### config.mk
export PLATFORM = ihp-sg13g2
export DESIGN_NAME = mult_unit
export DESIGN_NICKNAME = d
export VERILOG_FILES = /design/src/rtl/mips_pkg.sv /design/src/rtl/mult_unit.sv
export SDC_FILE = /design/constraint.sdc
export NUM_CORES = 1
export LEC_CHECK = 0
export BUFFER_PORTS_ARGS = -buffer_cell sg13g2_buf_1
export CORE_MARGIN = 24
export CORE_UTILIZATION = 29
export CTS_CLUSTER_DIAMETER = 60
export DETAILED_ROUTE_END_ITERATION = 10
export GPL_ROUTABILITY_DRIVEN = 0
export PLACE_DENSITY = 0.44
export SLEW_MARGIN = 10
export SYNTH_ARGS = -nofsm -noshare
export SYNTH_HDL_FRONTEND = slang
export SYNTH_SLANG_ARGS = --single-unit
### constraint.sdc
create_clock -name clk -period 2.13 [get_ports clk]
set_input_delay 0.213 -clock clk [delete_from_list [all_inputs] [get_ports clk]]
set_output_delay 0.213 -clock clk [all_outputs]
set_load 0.02 [all_outputs]
### src/rtl/mips_pkg.sv
// mips_pkg: shared constants and state types for the mini-mips datapath
package mips_pkg;
  localparam int MULT_WIDTH = 8;
  typedef enum logic [1:0] {IDLE, RUN, DONE} mult_state_t;
endpackage

### src/rtl/mult_unit.sv
// mult_unit: sequential shift-add multiplier producing a 2*WIDTH product as hi/lo; define MULT_SIGNED_EN for two's-complement operands
module mult_unit
  import mips_pkg::*;
#(
  parameter int WIDTH = MULT_WIDTH
) (
  input  logic             clk,
  input  logic             reset,
  input  logic             start,
  input  logic [WIDTH-1:0] a,
  input  logic [WIDTH-1:0] b,
  input  logic             signed_op,
  output logic             busy,
  output logic             done,
  output logic [WIDTH-1:0] hi,
  output logic [WIDTH-1:0] lo
);
  localparam int CW = $clog2(WIDTH);
  mult_state_t state, state_n;
  logic [2*WIDTH-1:0] mcand, acc, acc_n, result;
  logic [WIDTH-1:0] mplier, a_mag, b_mag;
  logic [CW-1:0] count;
  logic last, launch;
`ifdef MULT_SIGNED_EN
  logic neg;
  assign a_mag = (signed_op && a[WIDTH-1]) ? -a : a;
  assign b_mag = (signed_op && b[WIDTH-1]) ? -b : b;
  assign result = neg ? -acc_n : acc_n;
  always_ff @(posedge clk)
    if (reset) neg <= 1'b0;
    else if (launch) neg <= signed_op & (a[WIDTH-1] ^ b[WIDTH-1]);
`else
  logic unused_signed;
  assign unused_signed = signed_op;
  assign a_mag = a;
  assign b_mag = b;
  assign result = acc_n;
`endif
  always_comb begin
    launch = state == IDLE && start;
    last = count == CW'(WIDTH-1);
    acc_n = acc + (mplier[0] ? mcand : '0);
    state_n = state == IDLE ? (start ? RUN : IDLE) :
              state == RUN  ? (last ? DONE : RUN) : IDLE;
  end
  always_ff @(posedge clk)
    if (reset) state <= IDLE;
    else state <= state_n;
  always_ff @(posedge clk)
    if (reset) begin
      mcand <= '0;
      mplier <= '0;
      acc <= '0;
      count <= '0;
      {hi, lo} <= '0;
    end else if (launch) begin
      mcand <= {{WIDTH{1'b0}}, a_mag};
      mplier <= b_mag;
      acc <= '0;
      count <= '0;
    end else if (state == RUN) begin
      acc <= acc_n;
      mcand <= mcand << 1;
      mplier <= mplier >> 1;
      count <= count + 1'b1;
      if (last) {hi, lo} <= result;
    end
  assign busy = state != IDLE;
  assign done = state == DONE;
endmodule
* Word-level counts from Yosys, hierarchy flattened
Index checks and enable logic that the tools add are counted.
Word-level totals: register bits 61, bits of input ports 20, output and inout bits 18, word-level logic and storage cells 29
Cells by class: add/subtract/negate cells 2, eq/ne operators 3, multiplexer cells 9, bitwise logic cells 1, reductions and logical operators 6
Operators by type and width (number):
- 8-bit 2-to-1 mux | 4
- 16-bit adder | 1
- 16-bit 2-to-1 mux | 1
- 2-bit 2-to-1 mux | 3
- 2-bit nonzero test | 2
- 3-bit by 1-bit adder with 3-bit output (second input constant) | 1
- 3-bit equality test (second input constant) | 1
- 3-bit AND reduction | 1
- 2-bit by 1-bit equality test with 1-bit output (second input constant) | 1
- 2-bit equality test (second input constant) | 1
- 2-bit zero test | 1
- 2-bit OR reduction | 1
- 1-bit logical AND | 1
- 1-bit 2-to-1 mux | 1
- 1-bit inverter | 1

* Depth between registers and ports, before layout
Gate-level depths: netlist of run 1.
depth after elaboration 4, mapped depth 13, gate-level depth less buffers 10

* Worst setup path after synthesis of run 1
No wires, ideal clock.
path kind register to register, from reg acc[0], to reg acc[14], setup time 0.122 ns, arrival time 1.703 ns, required time 2.008 ns, path slack 0.306 ns, stages on the path, launching flop included 13, buffers on the path 2, cell sequence dfrbpq_1 -> a22oi_1 -> o21ai_1 -> a21o_2 -> a21o_1 -> buf_8 -> a22oi_1 -> buf_4 -> nand3_1 -> nand4_1 -> nand4_1 -> mux2_1 -> mux2_1
On the way: cells in the longest elaborated chain, start to end 1
RTL lines:
- start, declared | line mult_unit.sv:20 | logic [2*WIDTH-1:0] mcand, acc, acc_n, result;
- start signal, assigned | line mult_unit.sv:62 | acc <= acc_n;
- 16-bit adder | line mult_unit.sv:42 | acc_n = acc + (mplier[0] ? mcand : '0);
No other way between the ends. A chain may end at the register's enable or synchronous reset.

* Worst setup path after layout of run 1
from reg acc[1], to reg acc[14]
Same word-level chain as after synthesis.

==> results.ini, run 1 <==
[clock_tree]
cts_tree=built
clk_latency_ns=0.30
clockBufferDepth=2
root_buffer=buf_8
cts_buffers=17
clk_pin_slew_worst_paths_ns=0.03
cts_hold_buf=0
htree_levels=4
cts.sinks=61

[flow_run]
max_cap_violations=0

[global_routing]
grt_antenna_before_repair=0
grt_max_degree=17
grt_pass1_vias=3633
overflow=0
grt_pass1_wl_mm=22.8
grt_use_total_pct=4.73

[worst_hold_path]
hold_path_class=primary input to flop
hold_path_depth=3
min_from=b[7]
holdPathEnd=mplier[7]$_SDFFE_PP0P_

[synth]
yosysWarnings=1
synthFlopType=dfrbpq_1
yosysMostFrequentCell=nand2_1
yosys-top-cells-area=dfrbpq_1 42%, nand2_1 8.4%, a21oi_1 7.5%
ys_types=33
synth.yosys.seq_area_share_pct=41.7
ys_seq_elements=61
yosys-top-cells-count=83 x nand2_1, 61 x dfrbpq_1, 59 x a21oi_1
synth_top_area_share_pct=41.7
syn-cell-area_um2=7170
syn_avg_cell_area_um2=14.3
syn_inst=502
yosysTopAreaCell=dfrbpq_1

[power_and_ir_drop]
seqPwrFrac_pct=48.4
peakVddDrop_uv=3000
netSwitchingFraction_pct=16.9
combPwrFrac_pct=4.2
power_leakage_nw=981
clkPwrFrac_pct=47.4
p_per_area_nw_per_um2=391
p_sw_mw=0.559
total_power_mw=3.31
p_int_mw=2.75

[sta]
finalMaxSlewViolations=0
layout_setup_ws_ns=0.138
maxSlewHeadroom_pct=87.3
fmax_mhz=502
finClkSkew_ns=0.0142
drv_fanout=1
min_period_over_period_pct=93.5
worst-slew-pin-transition_ns=0.318
final-setup-viol-count=0
whs_ns=0.0923
fin_crit_ns=1.99
hold_violations=0

[floorplanning]
ios=38
initial_utilization_pct=30.2
row_count=40
nWellTaps=0
core_um2=23700
dieArea_um2=42100
dieHeight_um=205
die_x_um=205

[critical_path]
required_ns=2.31
cp-end-kind=flop
startpoint_type=flop
crit_chain=a22oi_1 > o21ai_1 > a21o_2 > a21o_1 > a22oi_1 > buf_1 > a221oi_1 > inv_1 > nand4_1 > buf_4 > mux2_1 > mux2_1
max_stage_delay_ns=0.22
crit_type=flop to flop
critPathArrivalTime_ns=2.17
cp_slowest_cell=dfrbpq_1
reg2reg_slack_ns=0.14
worst_r2r_path_depth=12
cp_max_fo=5
r2r_end=acc[14]$_SDFFE_PP0P_
r2r_start=acc[1]$_SDFFE_PP0P_
crit_family=compound AO/OA/AOI/OAI gates
path_buf_inv=3

[placed_design]
port_buffers=36
dp_slack_ns=0.112
place_hpwl_mm=11.1
placed_cells=598

[finish]
drive_above_1_share_pct=4.03
instances_no_fill=620
fin_util_pct=35.7
fin_nets=639
diodes=0
area_growth_syn_to_layout_pct=18.3

[detailed_routing]
drt_wl_total_mm=14.2
drtIter0Drc=128
vias=3548
drt-wirelength-per-cell_um=22.9
drtAntennaViolNets=0
drtPass1Iterations=4
viasPerCell=5.72
drcViolationCount=0

[status]
outcome=finished with violations
violations=fanout limit

==> repair_timing <==
action | CTS | global route
endpoints found under the setup margin | 0 | 4
setup buffers | 0 | 2
gates resized for setup | 0 | 2
==> per-stage QoR <==
step	cell area, µm²	setup TNS [ns]
after floorplan	7600	0
after CTS	8450	0
after global placement	7680	0
after detailed placement	7680	0
after global routing	8480	-0.0263
final	8480	0
==> registers in the layout, indices dropped and copies added (netlist names) <==
| register | cells |
|---|---|
| acc | 16 |
| mcand | 16 |
| hi | 8 |
| lo | 8 |
| mplier | 8 |
| count | 3 |
| state | 2 |
==> power by group through the flow <==
stage / Combinational [mW] / Clock [mW] / Sequential [mW]
after floorplan: 0.115 / 0 / 1.60
after global placement: 0.139 / 0 / 1.61
after detailed placement: 0.140 / 0 / 1.62
after CTS: 0.140 / 1.60 / 1.60
after global routing: 0.161 / 1.67 / 1.60
final: 0.138 / 1.57 / 1.60
==> worst min-delay path, cell delays in order <==
cell,delay (ns)
buf_1,0.05
nand2_1,0.03
a21oi_1,0.05
==> cell families (layout without fill, tap and decap cells) <==
group / count (synthesis) / count (layout) / synth area share [%]
compound gates: 132 / 132 / 18.5
flops: 61 / 61 / 41.7
xor+xnor: 32 / 32 / 6.48
simple gates: 203 / 203 / 23.1
buf+inv: 68 / 126 / 8.81
mux: 5 / 5 / 1.29
other cells: 1 / 61 / 0.101
==> worst max path at each step <==
stage / startpoint / to / slack, ns / depth (start not counted)
floorplan: acc[0]$_SDFFE_PP0P_ / acc[14]$_SDFFE_PP0P_ / 0.31 / 12
global placement: acc[1]$_SDFFE_PP0P_ / acc[14]$_SDFFE_PP0P_ / 0.14 / 11
detailed placement: mplier[0]$_SDFFE_PP0P_ / acc[14]$_SDFFE_PP0P_ / 0.11 / 12
CTS: mplier[0]$_SDFFE_PP0P_ / acc[14]$_SDFFE_PP0P_ / 0.11 / 12
global route: mplier[0]$_SDFFE_PP0P_ / acc[14]$_SDFFE_PP0P_ / -0.03 / 13
finish: acc[1]$_SDFFE_PP0P_ / acc[14]$_SDFFE_PP0P_ / 0.14 / 12
==> metal layers <==
layer | global-route usage [%] | wire, µm | vias up
Metal5 | 0 | 0 | -
Metal4 | 0 | 403 | 0
Metal3 | 8.16 | 6540 | 61
Metal2 | 11.0 | 7240 | 1563
Metal1 | - | - | 1924
==> placed cells by master, fill, tap and decap left out, types with 2 or more instances in the layout <==
cell	instances
o21ai_1	29
nand3_1	18
buf_16	16
or2_1	4
a22oi_1	25
nor4_1	3
nand3b_1	3
a221oi_1	7
buf_2	2
nor2b_1	8
xnor2_1	25
and2_1	6
nor3_1	11
nor2_1	51
a21o_1	10
a21oi_1	59
xor2_1	7
nand4_1	8
dfrbpq_1	60
mux2_1	4
or3_1	2
nand2_1	83
nand2b_1	2
inv_1	26
and3_1	3
buf_1	79
tiehi	61
==> cell type report <==
class / instances / area (µm²)
fillers: 1588 / 15300
multi-input cells: 372 / 3540
flip-flops and latches: 61 / 2990
clock buffers: 17 / 749
repair buffers: 82 / 606
tie cells: 61 / 443
inverters: 24 / 132
clock inverters: 3 / 16.3
(Power assumes the default switching activity.)
==> run 2: changes to the inputs <==
- CORE_UTILIZATION: 29 -> 60
- PLACE_DENSITY: 0.44 -> 0.81
==> run 2 against run 1 <==
The run still ends with fanout limit unresolved. Hold slack got worse by 0.041 ns. Critical endpoint unchanged. Non-clock buffer count increased by 1. Largest cell class unchanged. Critical path depth unchanged. Total power decreased by 21%. Sequential power about the same. Combinational power about the same. Design area decreased by 4.2%. Sequential cell count unchanged. Global-route usage increased by 2.9 points.
==> results.ini, run 2 (same netlist as run 1, synthesis figures left out) <==
[worst_hold_path]
hold_path_depth=3
hold_path_class=primary input to flop

[clock_tree]
root_buffer=buf_4
cts_hold_buf=0
cts_tree=built
clk_pin_slew_worst_paths_ns=0.03
cts_buffers=17
htree_levels=4
clockBufferDepth=2
cts.sinks=61
clk_latency_ns=0.33

[status]
outcome=finished with violations
violations=fanout limit

[floorplanning]
dieHeight_um=157
dieArea_um2=24700
core_um2=11500
ios=38
nWellTaps=0
initial_utilization_pct=62.1
die_x_um=157
row_count=28

[critical_path]
crit_family=compound AO/OA/AOI/OAI gates
cp-end-kind=flop
reg2reg_slack_ns=0.17
crit_type=flop to flop
path_buf_inv=3
max_stage_delay_ns=0.22
startpoint_type=flop
required_ns=2.34
cp_max_fo=8
worst_r2r_path_depth=12
path_depth=12
cp_slowest_cell=dfrbpq_1
crit_chain=nor2_1 > o21ai_1 > a21o_2 > a21o_2 > a22oi_1 > buf_1 > a221oi_1 > inv_1 > nand4_1 > buf_2 > mux2_1 > mux2_1
critPathArrivalTime_ns=2.17

[detailed_routing]
drtAntennaViolNets=0
drtPass1Iterations=5
viasPerCell=5.93
vias=3684
drt-wirelength-per-cell_um=21.3
drcViolationCount=0
drtIter0Drc=327
drt_wl_total_mm=13.3

[global_routing]
grt_use_total_pct=7.66
grt_max_degree=17
grt_pass1_wl_mm=21.6
grt_pass1_vias=3526
grt_antenna_before_repair=0
overflow=0

[sta]
fin_crit_ns=1.96
layout_setup_ws_ns=0.167
min_period_over_period_pct=92.2
fmax_mhz=509
worst-slew-pin-transition_ns=0.306
maxSlewHeadroom_pct=87.8
finalMaxSlewViolations=0
final-setup-viol-count=0
drv_fanout=1
finClkSkew_ns=0.00555
hold_violations=0

[finish]
drive_above_1_share_pct=4.03
diodes=0
layout_commonest_cell=nand2_1
reg_top3=acc: 16 flops, mcand: 16 flops
fin_nets=640
area_growth_syn_to_layout_pct=13.3
final_cell_mix=83 x nand2_1, 82 x buf_1, 61 x tiehi, 59 x a21oi_1, 59 x dfrbpq_1

[power_and_ir_drop]
power_leakage_nw=245
total_power_mw=2.63
p_per_area_nw_per_um2=324
peakVddDrop_uv=5000

[placed_design]
port_buffers=36
place_hpwl_mm=10.2
dp_slack_ns=0.0517

[flow_run]
max_cap_violations=0

==> run 2: cell count changes in the layout (fill, tap and decap cells not counted), sizes merged <==
cell / before / now
buf: 99 / 100
==> run 2: timing repair <==
item	CTS	global route
resized for setup	0	3
setup endpoints to repair	0	4
setup buffers	0	5
==> run 2: worst reg2reg max path: stages, from the launching register on <==
cell and delay, ns:
dfrbpq_1 0.22, nor2_1 0.15, o21ai_1 0.13, a21o_2 0.19
a21o_2 0.19, a22oi_1 0.16, buf_1 0.16, a221oi_1 0.10
inv_1 0.05, nand4_1 0.09, buf_2 0.11, mux2_1 0.15
mux2_1 0.16
==> run 2: routing by layer <==
layer,global-route usage (%),routed length [µm],up-vias
Metal1,-,-,1928
Metal2,20.4,7120,1604
Metal3,11.2,5440,150
Metal4,0.168,676,2
Metal5,0,14,-
==> run 2: cell type report <==
cell class,count,area (µm²)
Clock buffer,17,392
Sequential cell,61,2990
Clock inverter,3,16.3
Multi-Input combinational cell,372,3540
Fill cell,579,3410
Inverter,24,132
Timing Repair Buffer,83,604
Tie cell,61,443
==> run 2: through the flow <==
step | instances | cell area [µm²] | hold WS (ns) | utilization, % | TNS (ns)
2_1_floorplan | 562 | 7600 | 0.278 | - | 0
3_3_place_gp | 596 | 7670 | 0.283 | 66.5 | 0
3_5_place_dp | 596 | 7670 | 0.285 | 66.5 | 0
4_1_cts | 616 | 8080 | 0.0327 | 70.0 | 0
5_1_grt | 621 | 8120 | 0.0337 | 70.4 | -0.0187
6_report | 621 | 8120 | 0.0509 | 70.4 | 0
==> run 2: power by group <==
| group | total (mW) | switching [mW] | internal [mW] |
|---|---|---|---|
| registers | 1.60 | 0.0187 | 1.58 |
| clock network | 0.894 | 0.325 | 0.569 |
| logic | 0.136 | 0.0939 | 0.0418 |
| total | 2.63 | 0.438 | 2.19 |
==> run 2: final timing paths <==
path	start	end
hold / removal	a[0]	mcand[0]$_SDFFE_PP0P_
setup reg to reg	mcand[1]$_SDFFE_PP0P_	acc[14]$_SDFFE_PP0P_
setup / recovery	mcand[1]$_SDFFE_PP0P_	acc[14]$_SDFFE_PP0P_
hold reg to reg	lo[4]$_SDFFE_PP0P_	lo[4]$_SDFFE_PP0P_
==> run 3: changes to the inputs <==
- CORE_MARGIN: 24 -> 22
- SKIP_CTS_REPAIR_TIMING: unset -> 1
==> run 3 against run 2 <==
The run still ends with fanout limit unresolved. Worst setup slack worse by 0.087 ns. Final cell count unchanged. Via count grew 0.73%. Sequential power barely moved. Critical path type unchanged. Largest cell class unchanged.
==> results.ini, run 3 (same netlist as run 1, synthesis figures left out) <==
[status]
outcome=finished with violations
violations=fanout limit

[floorplanning]
ios=38
dieArea_um2=23500
initial_utilization_pct=62.1
die_x_um=153
core_um2=11500
dieHeight_um=153
row_count=28
nWellTaps=0

[sta]
fin_crit_ns=2.05
fmax_mhz=488
drv_fanout=1
finClkSkew_ns=0.00523
whs_ns=0.0472
worst-slew-pin-transition_ns=0.335
final-setup-viol-count=0
min_period_over_period_pct=96.2
finalMaxSlewViolations=0
maxSlewHeadroom_pct=86.6
hold_violations=0
setup_tns_ns=0

[critical_path]
r2r_start=mcand[1]$_SDFFE_PP0P_
critPathArrivalTime_ns=2.26
r2r_end=hi[6]$_SDFFE_PP0P_
crit_type=flop to flop
cp-end-kind=flop
worst_r2r_path_depth=12
startpoint_type=flop
required_ns=2.34
reg2reg_slack_ns=0.08
cp_max_fo=5

[detailed_routing]
drtAntennaViolNets=0
viasPerCell=5.98
drtPass1Iterations=4
vias=3711
drt_wl_total_mm=13.3
drtIter0Drc=328
drcViolationCount=0
drt-wirelength-per-cell_um=21.4

[clock_tree]
cts.sinks=61
htree_levels=4
cts_tree=built
clockBufferDepth=2
root_buffer=buf_4
clk_pin_slew_worst_paths_ns=0.03
cts_buffers=17
clk_latency_ns=0.33

[finish]
drive_above_1_share_pct=3.86
final_cell_mix=83 x nand2_1, 82 x buf_1, 61 x tiehi, 60 x dfrbpq_1, 59 x a21oi_1
diodes=0
layout_commonest_cell=nand2_1
area_growth_syn_to_layout_pct=13.3
instances_no_fill=621
fin_area_um2=8120
fin_util_pct=70.4
fin_nets=640
reg_top3=acc: 16 flops, mcand: 16 flops

[power_and_ir_drop]
power_leakage_nw=245
peakVddDrop_uv=4450
p_per_area_nw_per_um2=324

[placed_design]
placed_area_um2=7670
placed_cells=596
port_buffers=36
place_hpwl_mm=10.2

[global_routing]
overflow=0
grt_pass1_wl_mm=21.3
grt_max_degree=17
grt_pass1_vias=3485
grt_antenna_before_repair=0
grt_use_total_pct=7.84

[worst_hold_path]
hold_path_class=primary input to flop
holdPathEnd=mcand[0]$_SDFFE_PP0P_
min_from=a[0]
hold_path_depth=3

[flow_run]
max_cap_violations=0

==> run 3: cell count changes in the layout (fill, tap and decap cells not counted) <==
cell / previous run / this run
nor2_2: 0 / 1
a21o_1: 9 / 10
nor2_1: 51 / 50
a21o_2: 2 / 1
dfrbpq_1: 59 / 60
dfrbpq_2: 2 / 1
==> run 3: critical path, cell delays in order, from the launching register on <==
cell      delay, ns
dfrbpq_1       0.22
a22oi_1        0.17
o21ai_1        0.11
a21o_2         0.18
a21o_1         0.17
buf_1          0.12
a21oi_2        0.13
nand3_1        0.16
nand4_1        0.09
nand4_1        0.21
buf_1          0.14
mux2_2         0.15
and2_1         0.08
==> run 3: how the worst max path moves through the flow <==
stage,from,endpoint
4_1_cts,acc[1]$_SDFFE_PP0P_,acc[14]$_SDFFE_PP0P_
2_1_floorplan,acc[0]$_SDFFE_PP0P_,acc[14]$_SDFFE_PP0P_
3_3_place_gp,acc[1]$_SDFFE_PP0P_,acc[14]$_SDFFE_PP0P_
6_report,mcand[1]$_SDFFE_PP0P_,hi[6]$_SDFFE_PP0P_
3_5_place_dp,acc[1]$_SDFFE_PP0P_,acc[14]$_SDFFE_PP0P_
5_1_grt,mcand[1]$_SDFFE_PP0P_,hi[6]$_SDFFE_PP0P_
==> run 3: metrics by stage <==
stage                     worst slack, ns  total power [mW]
final                              0.0803              2.63
after global routing              -0.0228              2.72
after CTS                          0.0667              2.64
after detailed placement           0.0834              1.75
after global placement              0.146              1.74
after floorplan                     0.306              1.72
==> run 3: final cells by class <==
type / count / area, µm²
Sequential cell: 61 / 2990
Timing Repair Buffer: 83 / 604
Clock inverter: 3 / 16.3
Clock buffer: 17 / 392
Multi-Input combinational cell: 372 / 3540
Inverter: 24 / 132
Tie cell: 61 / 443
Fill cell: 588 / 3410
==> run 3: power breakdown <==
part	total, mW	internal, mW	switching (mW)
registers	1.60	1.58	0.0184
logic	0.136	0.0416	0.0947
clock network	0.893	0.569	0.324
total	2.63	2.19	0.437
==> run 3: layer usage <==
layer | vias up | global-route usage (%) | routed length (µm)
Metal2 | 1638 | 21.4 | 7150
Metal1 | 1931 | - | -
Metal4 | 0 | 0.214 | 730
Metal3 | 142 | 11.1 | 5440
Metal5 | - | 0 | 0
